<file path="config.mk">
export PLATFORM = ihp-sg13g2
export DESIGN_NAME = cache_dir_requester
export DESIGN_NICKNAME = d
export VERILOG_FILES = /design/src/rtl/cache_dir_requester.sv
export SDC_FILE = /design/constraint.sdc
export NUM_CORES = 1
export LEC_CHECK = 0
export BUFFER_PORTS_ARGS = -buffer_cell sg13g2_buf_2
export CORE_MARGIN = 35
export CORE_UTILIZATION = 50
export CTS_BUF_LIST = sg13g2_buf_8 sg13g2_buf_16
export DETAILED_ROUTE_END_ITERATION = 8
export PLACE_DENSITY = 0.89
export SETUP_SLACK_MARGIN = 0.1
export SYNTH_ARGS = -nofsm -noshare
export SYNTH_HDL_FRONTEND = slang
export SYNTH_SLANG_ARGS = --single-unit
export TNS_END_PERCENT = 50
</file>
<file path="constraint.sdc">
create_clock -name clk -period 1.25 [get_ports clk]
set_input_delay 0.125 -clock clk [delete_from_list [all_inputs] [get_ports clk]]
set_output_delay 0.125 -clock clk [all_outputs]
set_load 0.01 [all_outputs]
</file>
<file path="src/rtl/cache_dir_requester.sv">
// Requester-side directory controller: one core access at a time, lookup, hit/miss
// resolution, victim writeback, line fill and tag/state commit for one directory port.
package cache_pkg;
  typedef enum logic [1:0] {
    ST_I = 2'b00,
    ST_S = 2'b01,
    ST_E = 2'b10,
    ST_M = 2'b11
  } line_state_t;
endpackage

module cache_dir_requester
  import cache_pkg::*;
#(
  parameter int INDEX_WIDTH = 7,
  parameter int TAG_WIDTH   = 20
) (
  input  logic                   clk,
  input  logic                   rst,
  input  logic                   req_valid,
  output logic                   req_ready,
  input  logic [31:0]            req_addr,
  input  logic                   req_write,
  output logic                   rsp_valid,
  input  logic                   rsp_ready,
  output logic                   rsp_hit,
  output logic [1:0]             rsp_state,
  output logic                   wb_valid,
  input  logic                   wb_ready,
  output logic [31:0]            wb_addr,
  output logic                   fill_valid,
  input  logic                   fill_ready,
  output logic [31:0]            fill_addr,
  output logic                   fill_excl,
  input  logic                   fill_ack_valid,
  input  logic [1:0]             fill_ack_state,
  output logic [INDEX_WIDTH-1:0] dir_index,
  output logic [TAG_WIDTH-1:0]   dir_next_tag,
  output logic [1:0]             dir_next_state,
  output logic                   dir_write,
  input  logic [TAG_WIDTH-1:0]   dir_current_tag,
  input  logic [1:0]             dir_current_state
);
  localparam int OFFSET = 32 - TAG_WIDTH - INDEX_WIDTH;
  localparam logic [OFFSET-1:0] ZERO_OFFSET = '0;

  typedef enum logic [2:0] {
    IDLE, LOOKUP, COMPARE, WB, FILL_REQ, FILL_WAIT, UPDATE, RESP
  } fsm_t;

  fsm_t                   r_state, w_state_next;
  logic [TAG_WIDTH-1:0]   r_tag;
  logic [INDEX_WIDTH-1:0] r_index;
  logic                   r_write;
  logic [TAG_WIDTH-1:0]   r_victim_tag;
  logic [1:0]             r_final_state;
  logic                   r_hit;

  logic [INDEX_WIDTH-1:0] w_req_index;
  logic                   w_hit;
  logic                   w_hit_path;
  logic                   w_unused_offset;

  assign w_req_index     = req_addr[OFFSET +: INDEX_WIDTH];
  assign w_unused_offset = ^req_addr[OFFSET-1:0];
  assign w_hit           = (dir_current_state != ST_I) && (dir_current_tag == r_tag);
  // A store hitting a Shared line needs ownership, so it leaves the hit path.
  assign w_hit_path      = w_hit && (!r_write || (dir_current_state != ST_S));

  always_ff @(posedge clk) begin
    if (rst) begin
      r_state       <= IDLE;
      r_tag         <= '0;
      r_index       <= '0;
      r_write       <= 1'b0;
      r_victim_tag  <= '0;
      r_final_state <= ST_I;
      r_hit         <= 1'b0;
    end else begin
      r_state <= w_state_next;
      case (r_state)
        IDLE: begin
          if (req_valid) begin
            r_tag   <= req_addr[31 -: TAG_WIDTH];
            r_index <= w_req_index;
            r_write <= req_write;
            r_hit   <= 1'b0;
          end
        end
        COMPARE: begin
          r_victim_tag  <= dir_current_tag;
          r_hit         <= w_hit_path;
          r_final_state <= r_write ? ST_M : dir_current_state;
        end
        FILL_WAIT: begin
          if (fill_ack_valid) r_final_state <= r_write ? ST_M : fill_ack_state;
        end
        default: ;
      endcase
    end
  end

  always_comb begin
    w_state_next   = r_state;
    req_ready      = 1'b0;
    rsp_valid      = 1'b0;
    rsp_hit        = 1'b0;
    rsp_state      = ST_I;
    wb_valid       = 1'b0;
    wb_addr        = '0;
    fill_valid     = 1'b0;
    fill_addr      = '0;
    fill_excl      = 1'b0;
    dir_index      = r_index;
    dir_next_tag   = '0;
    dir_next_state = ST_I;
    dir_write      = 1'b0;
    unique case (r_state)
      IDLE: begin
        req_ready = 1'b1;
        dir_index = w_req_index;
        if (req_valid) w_state_next = LOOKUP;
      end
      LOOKUP: w_state_next = COMPARE;
      COMPARE: begin
        if (w_hit_path) begin
          w_state_next = RESP;
          if (r_write && (dir_current_state == ST_E)) begin
            dir_write      = 1'b1;
            dir_next_tag   = r_tag;
            dir_next_state = ST_M;
          end
        end else if (!w_hit && (dir_current_state == ST_M)) begin
          w_state_next = WB;
        end else begin
          w_state_next = FILL_REQ;
        end
      end
      WB: begin
        wb_valid = 1'b1;
        wb_addr  = {r_victim_tag, r_index, ZERO_OFFSET};
        if (wb_ready) w_state_next = FILL_REQ;
      end
      FILL_REQ: begin
        fill_valid = 1'b1;
        fill_addr  = {r_tag, r_index, ZERO_OFFSET};
        fill_excl  = r_write;
        if (fill_ready) w_state_next = FILL_WAIT;
      end
      FILL_WAIT: begin
        if (fill_ack_valid) w_state_next = UPDATE;
      end
      UPDATE: begin
        dir_write      = 1'b1;
        dir_next_tag   = r_tag;
        dir_next_state = r_final_state;
        w_state_next   = RESP;
      end
      RESP: begin
        rsp_valid = 1'b1;
        rsp_hit   = r_hit;
        rsp_state = r_final_state;
        if (rsp_ready) w_state_next = IDLE;
      end
      default: w_state_next = IDLE;
    endcase
  end
endmodule
</file>
# --- After elaboration in Yosys (flattened, before gate mapping) ---
# Cells that the tools add are included.
# Widths: inputs -> output; s select.
word_totals:
  ff_bits: 54
  input_bits: 64
  output_inout_bits: 102
  word_cells: 71
classes:
  eq_ne: 16
  mux: 33
  n_reduce_logical: 15
ops:
  columns: ["cell", "n"]
  rows:
  - ["$mux 32", 2]
  - ["$mux 20", 2]
  - ["$pmux 20 s2", 1]
  - ["$pmux 3 s8", 1]
  - ["$mux 3", 7]
  - ["$eq 20x20->1", 1]
  - ["$eq 3x3->1 const B", 4]
  - ["$mux 2", 6]
  - ["$ne 2x2->1 const B", 5]
  - ["$mux 1", 9]
  - ["$pmux 2 s2", 2]
  - ["$mux 7", 1]
  - ["$eq 3x2->1 const B", 2]
  - ["$reduce_and 2->1", 3]
  - ["$reduce_bool 2->1", 3]
  - ["$reduce_and 5->1", 1]
  - ["$eq 2x2->1 const B", 2]
  - ["$logic_and 1x1->1", 4]
  - ["$pmux 1 s2", 2]
  - ["$eq 3x1->1 const B", 1]
  - ["$logic_not 3->1", 1]
  - ["$logic_not 1->1", 2]
  - ["$ne 2x1->1 const B", 1]
  - ["$logic_or 1x1->1", 1]

# --- Logic depth before layout (Yosys ltp) ---
# Gate-level depths: netlist of run 1.
depth:
  ltp_word: 7
  depth_mapped: 8
  mapped_depth_nobuf: 5

# --- Least setup slack after synthesis of run 1 ---
# OpenSTA, ideal clock, no wires.
synth_path:
  path_type: "register -> output"
  startpoint: "reg r_tag[0]"
  endpoint: "out dir_next_tag[10]"
  arrival_time_ps: 1008
  t_required_ps: 1125
  setup_slack_ps: 117
  stages_incl_launch_ff: 8
  path_cell_list: "dfrbpq_1 > xnor2_1 > nand4_1 > nor3_2 > nand4_1 > buf_4 > buf_16 > a21oi_2"
synth_via:
  elab_chain_cells: 5
synth_lines:
  columns: ["item", "line", "text"]
  rows:
  - ["from (decl)", "52", "logic [TAG_WIDTH-1:0] r_tag;"]
  - ["from (signal assigned)", "84", "r_tag <= req_addr[31 -: TAG_WIDTH];"]
  - ["$eq 20x20->1", "66", "assign w_hit = (dir_current_state != ST_I) && (dir_current_tag == r_tag);"]
  - ["$logic_and 1x1->1", "66", null]
  - ["$logic_and 1x1->1", "68", "assign w_hit_path = w_hit && (!r_write || (dir_current_state != ST_S));"]
  - ["$mux 20", "126", "if (w_hit_path) begin"]
  - ["$pmux 20 s2", "118", "unique case (r_state)"]
  - ["to (decl)", "38", "output logic [TAG_WIDTH-1:0] dir_next_tag,"]
# No other way between the ends.

# --- Worst setup path after layout of run 1 ---
layout_path:
  startpoint: "reg r_tag[4]"
  endpoint: "out dir_next_tag[8]"
# The elaborated chain is that of the path after synthesis.

==> results of run 1 <==
-- worst min-delay path by stage --
stage | depth (start not counted) | start | to | slack [ns]
global route | 3 | req_addr[28] | r_tag[16] | 0.10
floorplan | 2 | req_addr[5] | r_index[0] | 0.23
detailed placement | 2 | r_victim_tag[9] | r_victim_tag[9] | 0.29
global placement | 2 | r_victim_tag[1] | r_victim_tag[1] | 0.29
finish | 3 | req_addr[28] | r_tag[16] | 0.12
CTS | 3 | req_addr[28] | r_tag[16] | 0.11
-- cell usage after synthesis, drive strengths merged (2+ instances only) --
library cell,n
nand2,102
a21oi,76
dfrbpq,54
buf,43
and2,39
inv,26
nor3,24
xnor2,20
nor2,11
o21ai,10
mux2,9
nand4,6
nand3b,5
a221oi,3
a21o,2
nand2b,2
-- layout make-up --
type / count / area share
repair buffers: 268 / 0.295
clock inverters: 2 / 0.00113
clock buffers: 9 / 0.0221
multi-input cells: 316 / 0.341
flip-flops and latches: 54 / 0.278
tie cells: 64 / 0.0484
inverters: 26 / 0.0147
-- worst reg2reg max path, stage delays in order, from the launching register on --
cell and delay [ns]:
dfrbpq_2 0.21, xnor2_1 0.13, nand4_1 0.20, nor3_2 0.16, buf_1 0.10, buf_1 0.07, buf_2 0.08, buf_8 0.07
buf_8 0.06, buf_8 0.06, buf_8 0.07, a21oi_2 0.05, a221oi_1 0.18
-- sequential cells by signal, summed over array words and instances (netlist names) --
register	cells
r_tag	20
r_victim_tag	20
r_index	7
r_state	3
r_final_state	2
r_hit	1
r_write	1
-- repair_timing --
action / in CTS / in global routing
setup buffers: 21 / 18
pin swaps: 11 / 24
gates resized for setup: 54 / 87
setup endpoints to repair: 94 / 119
-- per-layer routing --
| layer | track usage | vias up | routed length (µm) |
|---|---|---|---|
| Metal5 | 0 | - | 27 |
| Metal4 | 0.00947 | 6 | 3120 |
| Metal1 | - | 2005 | - |
| Metal3 | 0.121 | 348 | 9770 |
| Metal2 | 0.215 | 2103 | 12000 |
-- stage by stage --
step,cell area [µm²],worst slack (ns),utilization
6_report,9600,-0.396,0.811
5_1_grt,9600,-0.462,0.811
4_1_cts,9030,-0.235,0.763
3_5_place_dp,8280,-0.0978,0.699
3_3_place_gp,8280,-0.0270,0.699
2_1_floorplan,6730,0.117,-
-- logic make-up (layout without fill, tap and decap cells) --
logic type	Yosys count	count (layout)	synth area share
AOI/OAI and AO/OA	92	92	0.152
buffers and inverters	69	305	0.0927
DFF	54	54	0.421
and+or+nand+nor	195	195	0.260
muxes	9	9	0.0260
other	2	64	0.00231
xor gates and xnor gates	20	20	0.0462
-- power breakdown --
group | total [µW] | switching [µW] | internal (µW)
Combinational | 2630 | 1420 | 1210
Clock | 974 | 438 | 536
Sequential | 3060 | 195 | 2870
==> impl_metrics.yaml, run 1 <==
run_status:
  status: "complete, but fails checks"
  failed_checks: "setup timing"
timing:
  rsz0062_at_grt: "yes"
  clock.fmax_mhz: 607
  setup_viol: 35
  tightest_slew_ns: 0.254
  drv_fanout: 0
  setup-tns-final_ns: -9.85
  worst_slack_ns: -0.396
  hold_slack_ns: 0.120
  hold_violations: 0
  skew_ns: 0.00862
  max-slew-margin-rel: 0.899
  period_needed_ns: 1.65
  finalMaxSlewViolations: 0
  period_share: 1.32
critical_path:
  cpMaxStageDelayCell: "dfrbpq_2"
  critical_path_buf_inv_count: 3
  reg2reg_slack_ns: -0.34
  crit_top_cell: "nand4_1"
  ff2ff_path_depth: 12
  startpoint: "r_tag[4]"
  crit_fanout: 8
  cp-end-kind: "output pin"
  cp.required_ns: 1.12
  arrival_ns: 1.52
  crit_path_start_kind: "flip-flop"
  cp-endpoint: "dir_next_tag[8]"
  cp.depth: 8
  cp_slowest_stage_delay_ns: 0.21
  critical-path-top-delay-family: "simple AND/OR/NAND/NOR gates"
  r2r_start: "r_tag[4]"
  path_cells: "xnor2_1, nand4_1, nor3_2, nand4_1, buf_4, buf_8, a21oi_2, buf_2"
  r2r-end: "r_state[2]"
  path_class: "flip-flop to output pin"
floorplan:
  die_area_um2: 33100
  rows: 28
  core-area_um2: 11800
  die_h_um: 182
  ios: 166
  nWellTaps: 0
  start_util: 0.531
  fp.dieW_um: 182
global_routing:
  grt_pass1_vias: 4029
  grt_max_degree: 9
  grt_pass1_wl_um: 30800
  grt_usage: 0.0836
  antenna_found_initial: 0
  gr-total-overflow: 0
power_and_ir_drop:
  p_per_area_nw_per_um2: 694
  peakVddDrop_uv: 9420
  leakage_uw: 0.235
  power_uw: 6670
final_layout:
  multiInputGateArea_um2: 3270
  antenna_cells: 0
  instances_no_fill: 739
  layout_common_cells: "buf_2 (166), nand2_1 (85), buf_1 (69)"
  final_net_count: 803
  fill_cells: 413
  mostFrequentLayoutCell: "buf_2"
  ff_latch_area_um2: 2670
  areaGrowthSynthToFinish_pct: 52.8
  drive_above_1_share: 0.394
logic_synthesis:
  synth_seq_cells: 54
  yosys-top-cells-area: "dfrbpq_1 (42%), nand2_1 (12%), a21oi_1 (8.5%), and2_1 (5.6%), xnor2_1 (4.6%)"
  synth_ff_type: "dfrbpq_1"
  synth_area_um2: 6280
  postSynthCellCount: 441
  seq_area_frac_synth: 0.421
  syn-mean-instance-area_um2: 14.2
  yosys_warnings: 1
  synth_top_area_share: 0.421
  yosysTopAreaCell: "dfrbpq_1"
  ys_types: 32
drt:
  vias: 4462
  drc: 0
  antenna_left: 0
  drt-total-wl_um: 24900
  drtPass1Iterations: 5
  wire_per_inst_um: 33.7
  viasPerCell: 6.04
  drt-initial-drc-count: 486
clock_tree:
  cts_htree_levels: 3
  cts.sinks: 54
  insertion_delay_ns: 0.18
  cts_buffer_depth: 2
  cts_root_buffer: "buf_8"
  cts-buffers-inserted: 9
  cts_tree: "done"
  cts_hold_buf: 0
  path_clk_slew_ns: 0.03
placement:
  portBuffers: 150
  dp_cells: 689
  place.gp.congestion: 0.594
  hpwl_um: 17100
flow_run:
  max_cap_viol_count: 0
min_path:
  worstHoldPathType: "primary input to flip-flop"
Note: power is estimated with default switching activity, not from simulation.
==> inputs of run 2 (changes only) <==
PLACE_DENSITY = 0.78   (was 0.89)
==> impl_metrics.yaml, run 2 (synthesized netlist as in run 1, its figures left out) <==
run_status:
  status: "complete, but fails checks"
  failed_checks: "setup timing"
clock_tree:
  cts_root_buffer: "buf_8"
  cts_tree: "done"
  path_clk_slew_ns: 0.03
  cts_htree_levels: 3
  cts.sinks: 54
  cts_buffer_depth: 2
  cts_hold_buf: 0
  insertion_delay_ns: 0.18
  cts-buffers-inserted: 9
critical_path:
  cp_slowest_stage_delay_ns: 0.24
  cp-end-kind: "flip-flop"
  crit_fanout: 3
  path_cells: "xnor2_1, nand4_1, buf_1, buf_1, buf_1, buf_1, buf_1, buf_1, buf_1, nor4_2, buf_1, a22oi_1, nor2_1"
  crit_top_cell: "buf_1"
  ff2ff_path_depth: 13
  arrival_ns: 1.69
  crit_path_start_kind: "flip-flop"
  cp.required_ns: 1.30
  path_class: "flip-flop to flip-flop"
  cpMaxStageDelayCell: "nand4_1"
final_layout:
  areaGrowthSynthToFinish_pct: 44.2
  antenna_cells: 0
  drive_above_1_share: 0.327
  final_net_count: 798
  utilization: 0.765
  stdcell_area_um2: 9050
  reg.largest.list: "r_tag (20), r_victim_tag (20), r_index (7)"
  mostFrequentLayoutCell: "buf_2"
  layout_common_cells: "buf_2 (167), nand2_1 (99), buf_1 (77)"
floorplan:
  die_h_um: 182
  rows: 28
  core-area_um2: 11800
  start_util: 0.531
  die_area_um2: 33100
  fp.dieW_um: 182
  ios: 166
  nWellTaps: 0
drt:
  drc: 0
  drt-initial-drc-count: 288
  vias: 3988
  viasPerCell: 5.43
  drt-total-wl_um: 20400
  wire_per_inst_um: 27.8
  drtPass1Iterations: 5
  antenna_left: 0
global_routing:
  gr-total-overflow: 0
  use_metal3: 0.127
  grt_pass1_vias: 3927
  grt_usage: 0.0768
  antenna_found_initial: 0
  metal2_usage: 0.185
  grt_pass1_wl_um: 28400
  grt_max_degree: 9
  grt_use_metal4: 0
  grt_busiest_layer: "Metal2"
timing:
  clock.fmax_mhz: 610
  rsz0062_at_grt: "yes"
  tightest_slew_ns: 0.227
  max-slew-margin-rel: 0.909
  hold_violations: 0
  setup-tns-final_ns: -7.62
  skew_ns: 0.00283
  drv_fanout: 0
  finalMaxSlewViolations: 0
  period_needed_ns: 1.64
  setup_viol: 27
  period_share: 1.31
  worst_slack_ns: -0.389
min_path:
  hold_path_depth: 3
  worstHoldPathType: "primary input to flip-flop"
power_and_ir_drop:
  power_uw: 6080
  p_per_area_nw_per_um2: 671
  peakVddDrop_uv: 12300
  leakage_uw: 0.236
placement:
  portBuffers: 150
  place.gp.congestion: 0.591
  post_dp_cell_area_um2: 8350
  hpwl_um: 16900
flow_run:
  max_cap_viol_count: 0
-- run 2: stage by stage --
stage | cells | hold slack [ns] | worst slack [ns]
6_report | 734 | 0.117 | -0.389
5_1_grt | 734 | 0.103 | -0.467
4_1_cts | 722 | 0.108 | -0.209
3_5_place_dp | 692 | 0.287 | -0.0333
3_3_place_gp | 692 | 0.284 | -0.00363
2_1_floorplan | 503 | 0.231 | 0.117
-- run 2: metal layers --
layer,wire [µm],vias up
Metal1,-,1993
Metal5,0,-
Metal4,1160,0
Metal3,9030,167
Metal2,10200,1828
-- run 2: timing repair --
action | 4_1_cts | 5_1_grt
setup buffers | 19 | 12
resized for setup | 24 | 31
hold endpoints to repair | 0 | 0
endpoints found under the setup margin | 97 | 76
pin swaps | 11 | 9
-- run 2: path summary, 6_finish.rpt --
| path | startpoint | end | slack [ns] |
|---|---|---|---|
| setup / recovery | r_tag[13] | r_hit | -0.39 |
| hold / removal | req_addr[17] | r_tag[5] | 0.12 |
| setup reg to reg | r_tag[13] | r_hit | -0.39 |
| hold reg to reg | r_victim_tag[3] | r_victim_tag[3] | 0.29 |
-- run 2: area by class of cell --
class / count / area, µm²
clock buffer: 9 / 212
clock inverter: 2 / 10.9
fill: 538 / 2780
inverter: 26 / 142
multi-input combinational: 316 / 3120
sequential: 54 / 2660
tie: 64 / 464
timing repair buffer: 263 / 2450
-- run 2: worst max-delay path: cells and delay by family, from the launching register on --
family          cells  cell delay [ns]
buf+inv             8             0.66
simple gates        3             0.46
xor+xnor            1             0.10
flops               1             0.21
compound gates      1             0.08
-- run 2: power breakdown --
part           total (µW)  switching, µW  internal (µW)
Combinational        2070           1150            920
Sequential           3050            183           2860
Clock                 956            421            535
